[src/rtl/clock_time_ctrl_pkg.sv]
// Shared definitions for the digital-clock timekeeping slice: mode encodings,
// field limits and widths, and the mode-sequencing helper.
package clock_pkg;

  typedef enum logic [1:0] {
    MODE_RUN      = 2'd0,
    MODE_SET_HOUR = 2'd1,
    MODE_SET_MIN  = 2'd2,
    MODE_SET_SEC  = 2'd3
  } mode_e;

  localparam int SEC_MAX = 59;
  localparam int MIN_MAX = 59;
  localparam int HOUR_W  = 5;
  localparam int MIN_W   = 6;
  localparam int SEC_W   = 6;

  function automatic mode_e mode_after(input mode_e cur);
    mode_e nxt;
    case (cur)
      MODE_RUN:      nxt = MODE_SET_HOUR;
      MODE_SET_HOUR: nxt = MODE_SET_MIN;
      MODE_SET_MIN:  nxt = MODE_SET_SEC;
      MODE_SET_SEC:  nxt = MODE_RUN;
      default:       nxt = MODE_RUN;
    endcase
    return nxt;
  endfunction

endpackage

[src/rtl/clock_time_ctrl_if.sv]
// Bundle of timebase, button and display signals around the time controller.
interface clock_time_ctrl_if;
  import clock_pkg::*;

  logic              sec_lvl;
  logic              gen_rst;
  logic              btn_mode;
  logic              btn_inc;
  logic              btn_dec;
  logic [HOUR_W-1:0] hour;
  logic [MIN_W-1:0]  min;
  logic [SEC_W-1:0]  sec;
  logic [1:0]        mode;
  logic              blink;

  modport slave (
    input  sec_lvl, btn_mode, btn_inc, btn_dec,
    output gen_rst, hour, min, sec, mode, blink
  );

  modport master (
    output sec_lvl, btn_mode, btn_inc, btn_dec,
    input  gen_rst, hour, min, sec, mode, blink
  );

endinterface

[src/rtl/clock_time_ctrl_wrap_counter.sv]
// Modulo-(MAX+1) up/down counter with a same-cycle carry on increment wrap,
// so chained fields roll over together on one edge.
module wrap_counter #(
  parameter int WIDTH = 6,
  parameter int MAX   = 59
) (
  input  logic             clk_100mhz,
  input  logic             rst_100mhz,
  input  logic             inc,
  input  logic             dec,
  input  logic             clr,
  output logic [WIDTH-1:0] value,
  output logic             carry
);

  localparam logic [WIDTH-1:0] MAX_V = WIDTH'(MAX);

  logic [WIDTH-1:0] value_r;
  logic             at_max_s;
  logic             at_zero_s;

  assign at_max_s  = (value_r == MAX_V);
  assign at_zero_s = (value_r == {WIDTH{1'b0}});
  // Opposing requests cancel, so carry needs inc alone.
  assign carry     = inc & ~dec & ~clr & at_max_s;
  assign value     = value_r;

  // Field register with wrap in both directions.
  always_ff @(posedge clk_100mhz or posedge rst_100mhz) begin
    if (rst_100mhz) begin
      value_r <= {WIDTH{1'b0}};
    end else if (clr) begin
      value_r <= {WIDTH{1'b0}};
    end else if (inc && !dec) begin
      value_r <= at_max_s ? {WIDTH{1'b0}} : value_r + WIDTH'(1);
    end else if (dec && !inc) begin
      value_r <= at_zero_s ? MAX_V : value_r - WIDTH'(1);
    end else begin
      value_r <= value_r;
    end
  end

endmodule

[src/rtl/clock_time_ctrl.sv]
// Timekeeping and time-set controller: counts 1 Hz toggles in RUN, edits
// fields in set modes, holds the timebase generator in reset while editing.
module clock_time_ctrl
  import clock_pkg::*;
#(
  parameter int BLINK_HALF = 25_000_000,
  parameter int HOUR_MAX   = 23
) (
  input logic              clk_100mhz,
  input logic              rst_100mhz,
  clock_time_ctrl_if.slave bus
);

  localparam int BW = (BLINK_HALF > 1) ? $clog2(BLINK_HALF) : 1;
  localparam logic [BW-1:0] BLINK_LAST = BW'(BLINK_HALF - 1);

  mode_e          state_r;
  mode_e          next_state_s;
  logic           sec_lvl_q_r;
  logic           gen_rst_r;
  logic           blink_r;
  logic [BW-1:0]  blink_cnt_r;

  logic tick_s, run_s, edit_inc_s, edit_dec_s, press_s;
  logic sec_inc_s, sec_dec_s, min_inc_s, min_dec_s, hour_inc_s, hour_dec_s;
  logic sec_carry_s, min_carry_s;

  assign tick_s     = bus.sec_lvl ^ sec_lvl_q_r;
  assign run_s      = (state_r == MODE_RUN);
  // A mode press or a simultaneous inc+dec suppresses the edit.
  assign edit_inc_s = ~run_s & ~bus.btn_mode & bus.btn_inc & ~bus.btn_dec;
  assign edit_dec_s = ~run_s & ~bus.btn_mode & bus.btn_dec & ~bus.btn_inc;
  assign press_s    = bus.btn_inc | bus.btn_dec;

  assign sec_inc_s  = (run_s & tick_s) | ((state_r == MODE_SET_SEC) & edit_inc_s);
  assign sec_dec_s  = (state_r == MODE_SET_SEC) & edit_dec_s;
  assign min_inc_s  = (run_s & sec_carry_s) | ((state_r == MODE_SET_MIN) & edit_inc_s);
  assign min_dec_s  = (state_r == MODE_SET_MIN) & edit_dec_s;
  assign hour_inc_s = (run_s & min_carry_s) | ((state_r == MODE_SET_HOUR) & edit_inc_s);
  assign hour_dec_s = (state_r == MODE_SET_HOUR) & edit_dec_s;

  // Next mode: each press advances one step around the ring.
  always_comb begin
    next_state_s = state_r;
    if (bus.btn_mode) begin
      next_state_s = mode_after(state_r);
    end else begin
      next_state_s = state_r;
    end
  end

  // Mode register, generator hold and second-edge history.
  always_ff @(posedge clk_100mhz or posedge rst_100mhz) begin
    if (rst_100mhz) begin
      state_r     <= MODE_RUN;
      gen_rst_r   <= 1'b0;
      sec_lvl_q_r <= 1'b0;
    end else begin
      state_r     <= next_state_s;
      gen_rst_r   <= (next_state_s != MODE_RUN);
      sec_lvl_q_r <= bus.sec_lvl;
    end
  end

  // Edit-field blink: restarts on mode change or press so edits stay visible.
  always_ff @(posedge clk_100mhz or posedge rst_100mhz) begin
    if (rst_100mhz) begin
      blink_cnt_r <= {BW{1'b0}};
      blink_r     <= 1'b0;
    end else if (run_s || (next_state_s != state_r) || press_s) begin
      blink_cnt_r <= {BW{1'b0}};
      blink_r     <= 1'b0;
    end else if (blink_cnt_r == BLINK_LAST) begin
      blink_cnt_r <= {BW{1'b0}};
      blink_r     <= ~blink_r;
    end else begin
      blink_cnt_r <= blink_cnt_r + BW'(1);
      blink_r     <= blink_r;
    end
  end

  wrap_counter #(.WIDTH(SEC_W), .MAX(SEC_MAX)) u_sec (
    .clk_100mhz (clk_100mhz),
    .rst_100mhz (rst_100mhz),
    .inc        (sec_inc_s),
    .dec        (sec_dec_s),
    .clr        (1'b0),
    .value      (bus.sec),
    .carry      (sec_carry_s)
  );

  wrap_counter #(.WIDTH(MIN_W), .MAX(MIN_MAX)) u_min (
    .clk_100mhz (clk_100mhz),
    .rst_100mhz (rst_100mhz),
    .inc        (min_inc_s),
    .dec        (min_dec_s),
    .clr        (1'b0),
    .value      (bus.min),
    .carry      (min_carry_s)
  );

  wrap_counter #(.WIDTH(HOUR_W), .MAX(HOUR_MAX)) u_hour (
    .clk_100mhz (clk_100mhz),
    .rst_100mhz (rst_100mhz),
    .inc        (hour_inc_s),
    .dec        (hour_dec_s),
    .clr        (1'b0),
    .value      (bus.hour),
    .carry      ()
  );

  assign bus.mode    = state_r;
  assign bus.gen_rst = gen_rst_r;
  assign bus.blink   = blink_r;

endmodule

[src/flat_wrapper.sv]
// flat-port wrapper written by rule: the top's interface ports become plain ports
module clock_time_ctrl_flat import clock_pkg::*;
#(
  parameter int BLINK_HALF = 25_000_000,
  parameter int HOUR_MAX   = 23
)
  (clk_100mhz, rst_100mhz, bus_sec_lvl, bus_btn_mode, bus_btn_inc, bus_btn_dec, bus_gen_rst, bus_hour, bus_min, bus_sec, bus_mode, bus_blink);
  clock_time_ctrl_if bus_i ();
  input logic clk_100mhz;
  input logic rst_100mhz;
  input wire logic [$bits(bus_i.sec_lvl)-1:0] bus_sec_lvl;
  input wire logic [$bits(bus_i.btn_mode)-1:0] bus_btn_mode;
  input wire logic [$bits(bus_i.btn_inc)-1:0] bus_btn_inc;
  input wire logic [$bits(bus_i.btn_dec)-1:0] bus_btn_dec;
  output wire logic [$bits(bus_i.gen_rst)-1:0] bus_gen_rst;
  output wire logic [$bits(bus_i.hour)-1:0] bus_hour;
  output wire logic [$bits(bus_i.min)-1:0] bus_min;
  output wire logic [$bits(bus_i.sec)-1:0] bus_sec;
  output wire logic [$bits(bus_i.mode)-1:0] bus_mode;
  output wire logic [$bits(bus_i.blink)-1:0] bus_blink;
  assign bus_i.sec_lvl = bus_sec_lvl;
  assign bus_i.btn_mode = bus_btn_mode;
  assign bus_i.btn_inc = bus_btn_inc;
  assign bus_i.btn_dec = bus_btn_dec;
  assign bus_gen_rst = bus_i.gen_rst;
  assign bus_hour = bus_i.hour;
  assign bus_min = bus_i.min;
  assign bus_sec = bus_i.sec;
  assign bus_mode = bus_i.mode;
  assign bus_blink = bus_i.blink;
  clock_time_ctrl #(.BLINK_HALF(BLINK_HALF), .HOUR_MAX(HOUR_MAX)) u_core (.clk_100mhz(clk_100mhz), .rst_100mhz(rst_100mhz), .bus(bus_i));
endmodule
[config.mk]
export PLATFORM = asap7
export DESIGN_NAME = clock_time_ctrl_flat
export DESIGN_NICKNAME = d
export VERILOG_FILES = /design/src/rtl/clock_time_ctrl_pkg.sv /design/src/rtl/clock_time_ctrl_if.sv /design/src/rtl/clock_time_ctrl_wrap_counter.sv /design/src/rtl/clock_time_ctrl.sv /design/src/flat_wrapper.sv
export SDC_FILE = /design/constraint.sdc
export NUM_CORES = 1
export LEC_CHECK = 0
export ABC_AREA = 1
export BUFFER_PORTS_ARGS = -buffer_cell BUFx2_ASAP7_75t_R
export CORE_UTILIZATION = 55
export CORNER = TC
export CTS_CLUSTER_DIAMETER = 25
export DETAILED_ROUTE_END_ITERATION = 6
export HOLD_SLACK_MARGIN = 6.0
export PLACE_DENSITY = 0.77
export SLEW_MARGIN = 15
export SYNTH_ARGS = -nofsm -noshare
export SYNTH_HDL_FRONTEND = slang
export SYNTH_SLANG_ARGS = --single-unit
[constraint.sdc]
# times in ps, capacitances in fF
create_clock -name clk_100mhz -period 310 [get_ports clk_100mhz]
set_clock_uncertainty 20 [all_clocks]
set_input_delay 62 -clock clk_100mhz [delete_from_list [all_inputs] [get_ports clk_100mhz]]
set_output_delay 62 -clock clk_100mhz [all_outputs]
set_load 0.5 [all_outputs]
-- Yosys cells after proc, flatten, opt, wreduce, memory -nomap -nowiden
Cells that the tools add are included.
- add/sub/neg operators: 7
- equal/unequal tests: 8
- mux-type cells: 18
- bitwise logic cells: 30
- reductions and logical operators: 23
- operators with widths (operator ; count):
    25-bit two-way mux ; 2
    6-bit two-way mux ; 8
    25-bit by 1-bit adder with 25-bit output, second input constant ; 1
    25-bit equality test, second input constant ; 1
    5-bit two-way mux ; 4
    1-bit AND ; 18
    6-bit by 1-bit adder with 6-bit output, second input constant ; 2
    6-bit equality test, second input constant ; 2
    6-bit logical NOT ; 2
    6-bit by 1-bit subtractor with 6-bit output, second input constant ; 2
    2-bit nonzero test ; 5
    2-bit case mux with 4 select lines ; 1
    1-bit NOT ; 7
    1-bit logical AND ; 6
    1-bit logical NOT ; 6
    5-bit by 1-bit adder with 5-bit output, second input constant ; 1
    5-bit equality test, second input constant ; 1
    5-bit logical NOT ; 1
    5-bit by 1-bit subtractor with 5-bit output, second input constant ; 1
    2-bit equality test, second input constant ; 2
    1-bit OR ; 4
    2-bit by 1-bit equality test with 1-bit output, second input constant ; 1
    2-bit logical NOT ; 1
    1-bit logical OR ; 2
    other kinds (4) ; 5
- register bits: 47
- input bits: 6
- logic and storage cells: 94

-- Longest topological paths before layout
Gate-level depths: netlist of run 1.
- word-level depth: 19
- gate-level depth with buffers: 10
- gate-level depth less buffers: 10

-- Hierarchy
Synthesis of run 1 repeated with hierarchy kept, for this count alone.
- cells, all modules: 442
- area total of the unflattened synthesis: 56.454 um^2
- modules (own cells, without submodules) (module ; instances ; cells each ; area each (um^2)):
    clock_time_ctrl ; 1 ; 222 ; 29.306
    wrap_counter (u_core.u_min ...) ; 2 ; 81 ; 9.987
    wrap_counter (u_core.u_hour) ; 1 ; 58 ; 7.173

-- Worst setup path before layout of run 1
OpenSTA, ideal clock, no wires.
- path type: register to register
- from: register u_core.state_r[1] (netlist: u_core.bus.mode[1])
- to: register u_core.u_hour.value_r[0] (netlist: u_core.u_hour.value[0])
- library setup time: 18.9 ps
- arrival: 300.7 ps
- required time: 271.1 ps
- slack: -29.7 ps
- stages on the path, launching flop included: 8
- buffers on the path: 0
- clock period less this slack: 339.7 ps
- cells stage by stage: DFFASRHQNx1 AOI21x1 NAND2x2 OAI21x1 AOI21x1 OAI21x1 NOR2x2 XOR2x2
- longest elaborated chain between the ends: 18
- RTL lines (item ; RTL line ; text):
    start: declaration ; clock_time_ctrl.sv:17 ; mode_e state_r;
    start signal: assignment ; clock_time_ctrl.sv:59 ; state_r <= next_state_s;
    2-bit logical NOT ; clock_time_ctrl.sv:29 ; assign run_s = (state_r == MODE_RUN);
    1-bit NOT ; clock_time_ctrl.sv:31, clock_time_ctrl.sv:32 ;
    1-bit AND ; clock_time_ctrl.sv:31, clock_time_ctrl.sv:32 ;
    1-bit AND (on tied branches) (2 in a row) ; clock_time_ctrl.sv:31, clock_time_ctrl.sv:32 ;
    1-bit AND (on tied branches) ; clock_time_ctrl.sv:35, clock_time_ctrl.sv:36 ;
    1-bit OR or 1-bit NOT (tied branches) ; clock_time_ctrl.sv:35, clock_time_ctrl_wrap_counter.sv:25 ;
    1-bit AND (2 in a row) ; clock_time_ctrl_wrap_counter.sv:25 ; assign carry = inc & ~dec & ~clr & at_max_s;
    1-bit AND ; clock_time_ctrl.sv:37 ; assign min_inc_s = (run_s & sec_carry_s) | ((state_r == MODE_SET_MIN) & edit_inc_s);
    1-bit OR ; clock_time_ctrl.sv:37 ;
    1-bit AND (2 in a row) ; clock_time_ctrl_wrap_counter.sv:25 ;
    1-bit AND ; clock_time_ctrl.sv:39 ; assign hour_inc_s = (run_s & min_carry_s) | ((state_r == MODE_SET_HOUR) & edit_inc_s);
    1-bit OR ; clock_time_ctrl.sv:39 ;
    1-bit logical NOT ; clock_time_ctrl_wrap_counter.sv:36 ; end else if (dec && !inc) begin
    1-bit logical AND ; clock_time_ctrl_wrap_counter.sv:36 ;
    2-bit nonzero test (no line) ; -- ;
    end signal: assignment ; clock_time_ctrl_wrap_counter.sv:35 ; value_r <= at_max_s ? {WIDTH{1'b0}} : value_r + WIDTH'(1);
    end signal: assignment ; clock_time_ctrl_wrap_counter.sv:37 ; value_r <= at_zero_s ? MAX_V : value_r - WIDTH'(1);
    end signal: assignment ; clock_time_ctrl_wrap_counter.sv:39 ; value_r <= value_r;
    end: declaration ; clock_time_ctrl_wrap_counter.sv:18 ; logic [WIDTH-1:0] value_r;
Parallel ways exist; a longest one is shown, timed or not.
A chain may end at the register's enable or synchronous reset.

-- Worst setup path in the final report of run 1
- from: register u_core.state_r[0] (netlist: u_core.bus.mode[0])
- to: register u_core.u_hour.value_r[0] (netlist: u_core.u_hour.value[0])
Same word-level chain as after synthesis.

==> results of run 1 <==
-- per-layer routing --
metal | track usage (%) | wire [um]
M6 | 0 | 0
M2 | 19.8 | 310
M7 | 0 | 0
M4 | 2.14 | 69
M5 | 1.74 | 16
M3 | 16.9 | 406
-- how the worst min path moves through the flow --
stage                                   endpoint  cells after the start  slack (ps)
after detailed placement   u_core.blink_cnt_r[9]                      1          44
final                     u_core.blink_cnt_r[16]                      3          11
after global routing          u_core.sec_lvl_q_r                      3          13
after floorplan               u_core.sec_lvl_q_r                      0          32
after global placement    u_core.blink_cnt_r[23]                      1          43
after CTS                     u_core.sec_lvl_q_r                      3          13
-- cells by family after synthesis --
kind of cell	Yosys count	synth area share [%]
AND/OR/NAND/NOR	150	30.1
flip-flops	47	39.0
other	1	0.0958
AO/OA/AOI/OAI	73	17.8
XOR/XNOR	18	6.32
buffers and inverters	65	6.68
-- area by class of cell --
cell class | instances | area [um2]
Clock buffer | 6 | 0.569
Timing Repair Buffer | 67 | 5.74
Multi-Input combinational cell | 241 | 24.9
Tie cell | 47 | 2.06
Sequential cell | 47 | 17.8
Clock inverter | 2 | 0.233
Tap cell | 66 | 1.92
Fill cell | 429 | 24.7
Inverter | 63 | 2.87
-- worst max-delay path: cells and delay by family, from the launching register on --
family                    cells  cell delay (ps)
and+or+nand+nor               2               38
AOI/OAI and AO/OA             4               97
xor gates and xnor gates      1               36
buffers and inverters         1               26
DFF                           1               68
-- cell usage in the layout (no fill, tap or decap), types with 10 or more instances in the layout --
cell type,instances
XOR2x2,17
AND2x2,15
BUFx3,34
OR3x1,10
NOR2x1,37
INVx1,57
AO21x1,23
AOI21x1,17
NAND2x1,39
OAI21x1,18
AND3x1,29
BUFx2,33
DFFASRHQNx1,47
TIEHIx1,47
-- where the power goes --
group / switching (mW) / leakage, nW / internal, mW / total [mW]
Combinational: 0.225 / 33.4 / 0.230 / 0.455
Clock: 0.0657 / 0.955 / 0.0348 / 0.101
Sequential: 0.0338 / 7.32 / 0.183 / 0.217
-- metrics by stage --
step,instance area (um2),util [%],setup slack [ps]
2_1_floorplan,47.7,-,-28.5
3_3_place_gp,54.7,67.7,2.33
3_5_place_dp,54.7,67.7,-2.71
4_1_cts,55.7,68.9,1.35
5_1_grt,56.1,69.4,-3.32
6_report,56.1,69.4,7.51
-- repair_timing --
| action | 4_1_cts | 5_1_grt |
|---|---|---|
| resized for setup | 0 | 5 |
| hold buffers | 2 | 0 |
| setup buffers | 0 | 3 |
| endpoints found under the setup margin | 0 | 20 |
| endpoints found under the hold margin | 1 | 0 |
-- sequential cells by signal (all words and copies together), names as in the netlist --
| name | count |
|---|---|
| u_core.bus.gen_rst | 1 |
| u_core.blink_cnt_r | 25 |
| u_core.u_min.value | 6 |
| u_core.u_sec.value | 6 |
| u_core.bus.mode | 2 |
| u_core.sec_lvl_q_r | 1 |
| u_core.u_hour.value | 5 |
| u_core.bus.blink | 1 |
==> metrics.txt, run 1 <==
Synth Register Bits=47; post-route non-filler standard cell count=539; GRT Total Usage=8.35%; worst-path cell chain=BUFx6f, AOI21x1, NAND2x2, OAI21x1, AOI21x1, OAI21x1, NOR2x2, XOR2x2; post-layout min period=302 ps; clock slew at reported path FFs=53 ps; Skew-Pair Late Insertion Delay=62 ps; post-synthesis cell count=354; Peak VDD IR=0.00477 V; hpwl dp=634 um; via count=3349; area grow syn2layout=22.9%; worst reg2reg path startpoint=u_core.bus.mode[0]; cts bufs inserted=5; vias in the first global route=3124; critical-path cell with the highest stage delay=DFFASRHQNx1; # H-tree levels=2; Die Y=11.1 um; top-count cell post-synth=INVx1; Initial DRC Count=47; largest net degree at the start of global routing=48; CTS Buffer Depth=2; status=finished clean; Core Rows=33; Crit Path Class=register to register; Worst Setup EP=u_core.u_hour.value[0]; ys flop type=DFFASRHQNx1; WP data arrival=327 ps; PwrDens=13800 nW/um2; total grt overflow=0; total wire length=802 um; Synth Warn #=1; share of layout cells above drive strength 1=27.5%; Post-Syn Area=45.7 um2; max-cap violation count=0; max frequency=3.31 GHz; Final Hold Vio Count=0; synth cell count leaders=INVx1 (60), DFFASRHQNx1 (47), NAND2x1 (39), NOR2x1 (39), AND3x1 (30); Syn Area/Cell=0.129 um2; vias per cell=6.21; R2R Setup Slk=8 ps; worst-margin pin slew=152 ps; sequential cell area fraction in the yosys report=39.0%; global-route wire length before repair=1380 um; nets=478; Yosys top cell by area=DFFASRHQNx1; element type at the critical path end=register; Die W=11.1 um; worst hold path type=input pin to asynchronous set/reset pin; setup TNS=0 ps; Synth top area share=39.0%; Yosys cell types=31; top post-synthesis cells by area=DFFASRHQNx1 (39%), NAND2x1 (7.5%), NOR2x1 (7.5%); final worst path period share=97.6%; Antenna diodes=0; crit start category=register; clock sinks=47; DRC viols=0; cell depth of the worst flop-to-flop path=8; Final Slew Violations=0; CTS tree=done; Initial Util=56.5%; critical path launch point=u_core.bus.mode[0]; Critical Path RT=335 ps; Worst slew margin=52.6%; Die Footprint=123 um2; Hold WS=10.5 ps; max incr delay on CP=68 ps; Crit Reg-Reg Endpoint=u_core.u_hour.value[0]; ys async rst share=100%; Post-DRT Antenna Nets=0; RSZ-0062 raised after global routing=yes; drt pass-1 iters=6; Crit Path Max Fanout=7; Final setup viols=0; input/output buffers=26; # IOs=27; core area=80.8 um2; Lkg Pwr=41.6 nW; GP Congestion=0.594; Inst Count DP=526; per-cell routed wire length=1.49 um; Total Power=0.773 mW; root buffer cell=BUFx2
Power figures use the tool's default switching activity.
==> run 2, diff against run 1 <==
==> constraint.sdc (replaced) <==
# times in ps, capacitances in fF
create_clock -name clk_100mhz -period 310 [get_ports clk_100mhz]
set_clock_uncertainty 20 [all_clocks]
set_input_delay 0 -clock clk_100mhz [delete_from_list [all_inputs] [get_ports clk_100mhz]]
set_output_delay 0 -clock clk_100mhz [all_outputs]
set_load 0.5 [all_outputs]
==> run 2 against run 1 <==
Net effect: worst setup slack worse by 7.2 ps; critical path type unchanged; sequential cell count stayed put; hold slack better by 2.2 ps; power is 2.0% lower; global-route usage is 0.45 points higher; critical path depth is 1 higher; utilization is 1.3 points higher; routed wire length is 10% higher; final cell count is 3.5% higher; final area is 1.9% higher.
==> metrics.txt, run 2 (synthesis results as in run 1) <==
critical-path cell with the highest stage delay=DFFASRHQNx1; final worst path period share=99.9%; Core Util, Final=70.7%; GP Congestion=0.556; Skew-Pair Late Insertion Delay=57 ps; Clock power frac=10.4%; Net Sw Frac=42.5%; M2 Use GR=20.4%; Gate power share=60.2%; area grow syn2layout=25.2%; Worst Setup EP=u_core.u_hour.value[0]; total grt overflow=0; Crit Path Max Fanout=7; Flop pwr share=29.4%; Top Usage Layer GRT=M2; global-route wire length before repair=1440 um; Peak VDD IR=0.00416 V; cell depth of the worst flop-to-flop path=9; Final WS setup=0.298 ps; core area=80.8 um2; largest net degree at the start of global routing=36; element type at the critical path end=register; Critical Path RT=333 ps; vias in the first global route=3217; Die Y=11.1 um; Initial DRC Count=72; Fill cells=443; GRT Total Usage=8.80%; PwrDens=13200 nW/um2; Post-DRT Antenna Nets=0; cts bufs inserted=5; R2R Setup Slk=0.3 ps; Final Hold Vio Count=0; routing usage on M3=18.4%; max incr delay on CP=74 ps; most common cell after layout, fill and taps aside=INVx1; Die W=11.1 um; root buffer cell=BUFx2; # IOs=27; largest register by flop count=u_core.blink_cnt_r; post-route non-filler standard cell count=558; input/output buffers=26; CTS tree=done; max-cap violation count=0; Initial Util=56.5%; Lkg Pwr=42.5 nW; Crit Path Class=register to register; RSZ-0062 raised after global routing=yes; clock sinks=47; via count=3483; drt pass-1 iters=2; per-cell routed wire length=1.58 um; crit path buf inv count=2; WP data arrival=333 ps; Crit Reg-Reg Endpoint=u_core.u_hour.value[0]; clock slew at reported path FFs=40 ps; vias per cell=6.24; Total Power=0.757 mW; Inst Count DP=514; Place WS=-8.98 ps; delay-heaviest family, CP=compound AO/OA/AOI/OAI gates; critical path launch point=u_core.bus.mode[0]; CTS Buffer Depth=2; nets=498; hpwl dp=640 um; internal power component=0.435 mW; M4 Track Usage GR=2.27%; worst hold path type=input pin to register; Core Rows=33; max FFs per register=25; Sw Pwr=0.322 mW; most frequent cells in the layout=INVx1 (58), BUFx2 (55), DFFASRHQNx1 (47), TIEHIx1 (47), NAND2x1 (39); worst-path cell chain=BUFx3, NAND2x2, INVx4, OAI21x1, OAI21x1, AOI21x1, OAI21x1, NOR2x2, XOR2x2; # H-tree levels=2; total wire length=882 um; status=finished clean; max frequency=3.23 GHz; setup TNS=0 ps; Most Frequent Cell on Critical Path=OAI21x1; Stages on worst setup path=9; crit start category=register; DRC viols=0; Final Slew Violations=0; Die Footprint=123 um2; Antenna diodes=0; share of layout cells above drive strength 1=30.7%; worst-margin pin slew=161 ps; post-layout min period=310 ps; Worst slew margin=49.7%; worst reg2reg path startpoint=u_core.bus.mode[0]; Final setup viols=0
run 2: cell count changes in the layout (fill, tap and decap cells not counted), moves of 2 or more:
cell / before / now
BUFx6f: 5 / 2
INVx6: 2 / 0
BUFx3: 34 / 36
INVx3: 0 / 2
INVx2: 5 / 3
BUFx2: 33 / 55
run 2: how the worst min path moves through the flow:
stage / slack [ps] / to / start / cells after the start
floorplan: -30 / u_core.sec_lvl_q_r / bus_sec_lvl / 0
global placement: -10 / u_core.sec_lvl_q_r / bus_sec_lvl / 1
detailed placement: -10 / u_core.sec_lvl_q_r / bus_sec_lvl / 1
CTS: 8 / u_core.sec_lvl_q_r / bus_sec_lvl / 6
global route: 10 / u_core.sec_lvl_q_r / bus_sec_lvl / 6
finish: 13 / u_core.sec_lvl_q_r / bus_sec_lvl / 6
run 2: area by class of cell:
class	count	area (um2)	share of cell area [%]
Multi-Input combinational cell	241	25.0	43.7
Sequential cell	47	17.8	31.2
Timing Repair Buffer	87	7.01	12.3
Inverter	63	2.87	5.03
Tie cell	47	2.06	3.60
Tap cell	66	1.92	3.37
Clock buffer	6	0.437	0.765
Clock inverter	1	0.0729	0.128
run 2: worst min-delay path: stages:
cell,delay [ps]
BUFx2,16
BUFx2,19
BUFx2,18
BUFx2,21
BUFx2,19
BUFx2,17
run 2: layer usage:
metal / up-vias / routed length (um)
M7: - / 0
M6: 0 / 0
M5: 0 / 14
M4: 22 / 75
M3: 180 / 448
M2: 1909 / 343
M1: 1372 / -
run 2: what timing repair did:
action | in CTS | in global routing
hold buffers | 23 | 0
endpoints found under the setup margin | 5 | 22
setup buffers | 6 | 8
gates resized for setup | 0 | 10
endpoints found under the hold margin | 87 | 0
pin swaps | 2 | 16
run 2: per-stage QoR:
stage                     hold slack, ps  area, um2
after floorplan                    -30.4       47.7
after global placement             -10.1       53.4
after detailed placement           -9.62       53.4
after CTS                           7.63       56.1
after global routing                10.3       57.2
final                               12.7       57.2
run 2: power by group through the flow:
stage	clock network [mW]	logic [mW]	registers, mW
floorplan	0	0.313	0.232
global placement	0	0.412	0.233
detailed placement	0	0.416	0.234
CTS	0.0791	0.443	0.222
global route	0.0841	0.477	0.226
finish	0.0786	0.456	0.223
==> run 3, diff against run 2 <==
ABC_AREA = 0   (was 1)
CORE_UTILIZATION = 54   (was 55)
PLACE_DENSITY = 0.76   (was 0.77)
==> run 3 against run 2 <==
Net effect: the flow now finishes with violations (negative setup slack); synthesized cell count down 20%; non-clock buffer count is 10 higher; worst setup slack got worse by 24 ps; largest cell class unchanged; largest power group unchanged.
==> metrics.txt, run 3 <==
Crit Path Max Fanout=3; drt pass-1 iters=3; worst reg2reg path startpoint=u_core.blink_cnt_r[0]; largest register by flop count=u_core.blink_cnt_r; Peak VDD IR=0.00282 V; CTS tree=done; vias in the first global route=2959; Inst Count DP=454; Synth top area share=44.3%; Die W=10.6 um; Synth Register Bits=47; input/output buffers=26; most frequent cells in the layout=BUFx3 (50), BUFx2 (49), DFFASRHQNx1 (47), TIEHIx1 (47); Final Slew Violations=0; hold path depth=5; PwrDens=12000 nW/um2; most common cell after layout, fill and taps aside=BUFx3; clock sinks=47; hpwl dp=531 um; # H-tree levels=2; Final setup viols=10; Hold WS=12.6 ps; failing checks=negative setup slack; RSZ-0062 raised after global routing=yes; DRT M2 WL=264 um; nets=432; CTS Buffer Depth=2; total grt overflow=0; total wire length=745 um; element type at the critical path end=register; hold worst-path end=u_core.u_hour.value[4]; WL M3=394 um; GRT Total Usage=8.64%; cts bufs inserted=5; max frequency=2.99 GHz; Core Rows=31; ys flop type=DFFASRHQNx1; Die Footprint=113 um2; vias per cell=6.33; largest net degree at the start of global routing=48; Antenna diodes=0; setup TNS=-118 ps; GP Congestion=0.520; R2R Setup Slk=-24 ps; Gate power share=53.6%; area grow syn2layout=30.2%; Net Sw Frac=39.0%; status=complete, but fails checks; internal power component=0.382 mW; Critical Path RT=333 ps; Clock power frac=12.2%; M4 Wirelength=64 um; global-route wire length before repair=1270 um; sequential cell area fraction in the yosys report=44.3%; worst hold path type=input pin to register; Initial DRC Count=39; Flop pwr share=34.2%; worst-margin pin slew=205 ps; Total Power=0.626 mW; WP data arrival=357 ps; Crit Path Class=register to register; Syn Area/Cell=0.142 um2; crit start category=register; top post-synthesis cells by area=DFFASRHQNx1 (44%), AND3x1 (6.5%), XNOR2x2 (5.6%); Post-Syn Area=40.2 um2; Die Y=10.6 um; DRC viols=0; top-count cell post-synth=DFFASRHQNx1; Yosys cell types=32; root buffer cell=BUFx2; Worst slew margin=35.8%; Initial Util=55.9%; Post-DRT Antenna Nets=0; Final Hold Vio Count=0; post-synthesis cell count=283; share of layout cells above drive strength 1=41.1%; final worst path period share=108%; Lkg Pwr=43.8 nW; ys async rst share=100%; post-layout min period=334 ps; cell depth of the worst flop-to-flop path=6; Skew-Pair Late Insertion Delay=57 ps; Synth Warn #=1; Crit Reg-Reg Endpoint=u_core.blink_cnt_r[21]; Final WS setup=-24.1 ps; synth cell count leaders=DFFASRHQNx1 (47), INVx1 (33), AND3x1 (30), NAND2x1 (16), OR3x1 (16); Sw Pwr=0.244 mW; clock slew at reported path FFs=43 ps; post-route non-filler standard cell count=488; max FFs per register=25; Yosys top cell by area=DFFASRHQNx1; hold_sp=bus_btn_inc; core area=71.9 um2; via count=3091; max-cap violation count=0; per-cell routed wire length=1.53 um; # IOs=27
==> run 3: critical path: stages, from the launching register on <==
cell and delay [ps]:
DFFASRHQNx1 68, OR5x1 54, OR3x2 37, OR3x2 39
OR4x1 45, XOR2x2 39, AND2x4 18
==> run 3: metrics by stage <==
stage          instance area, um2  setup WS (ps)  utilization [%]
2_1_floorplan                42.2          -61.1                -
3_3_place_gp                 49.3          -21.0             68.5
3_5_place_dp                 49.3          -25.5             68.5
4_1_cts                      52.1          -26.8             72.5
5_1_grt                      52.3          -29.1             72.8
6_report                     52.3          -24.1             72.8
==> run 3: cells by family after synthesis <==
| logic type | Yosys count | synth area share [%] |
|---|---|---|
| AO/OA/AOI/OAI | 51 | 14.5 |
| XOR/XNOR | 18 | 7.18 |
| buffers and inverters | 40 | 4.90 |
| flip-flops | 47 | 44.3 |
| other | 1 | 0.109 |
| AND/OR/NAND/NOR | 126 | 29.0 |
==> run 3: layout make-up <==
| type | instances | area (um2) |
|---|---|---|
| inverter | 33 | 1.49 |
| multi-input combinational | 195 | 20.6 |
| fill | 377 | 19.5 |
| sequential | 47 | 17.8 |
| tie | 47 | 2.06 |
| timing repair buffer | 97 | 8.09 |
| clock buffer | 6 | 0.437 |
| clock inverter | 1 | 0.0729 |
| tap | 62 | 1.81 |
==> run 3: worst max path at each step <==
stage	from	to	slack, ps
3_5_place_dp	u_core.blink_cnt_r[4]	u_core.blink_cnt_r[21]	-25
4_1_cts	u_core.blink_cnt_r[0]	u_core.blink_cnt_r[21]	-27
6_report	u_core.blink_cnt_r[0]	u_core.blink_cnt_r[21]	-24
5_1_grt	u_core.blink_cnt_r[0]	u_core.blink_cnt_r[21]	-29
2_1_floorplan	u_core.blink_cnt_r[0]	u_core.blink_cnt_r[21]	-61
3_3_place_gp	u_core.blink_cnt_r[4]	u_core.blink_cnt_r[21]	-21
==> run 3: repair_timing <==
item                                   in CTS  in global routing
gates resized for setup                     7                  4
hold buffers                               17                  0
setup endpoints to repair                  12                 17
endpoints found under the hold margin      57                  0
cloned                                      0                  0
pin swaps                                  14                 12
setup buffers                               8                  3
==> run 3: layer usage <==
layer  vias up  global-route usage (%)  share of wire [%]
M1        1208                       -                  -
M2        1710                    18.0                 35
M3         150                    19.1                 53
M4          23                    2.18                8.6
M5           0                    2.60                3.0
M6           0                       0                  0
M7           -                       0                  0
==> run 3: power groups by stage <==
stage	sequential [mW]	combinational [mW]	clock, mW
6_report	0.214	0.336	0.0762
5_1_grt	0.217	0.354	0.0816
4_1_cts	0.214	0.332	0.0772
3_5_place_dp	0.219	0.325	0
3_3_place_gp	0.218	0.323	0
2_1_floorplan	0.228	0.218	0
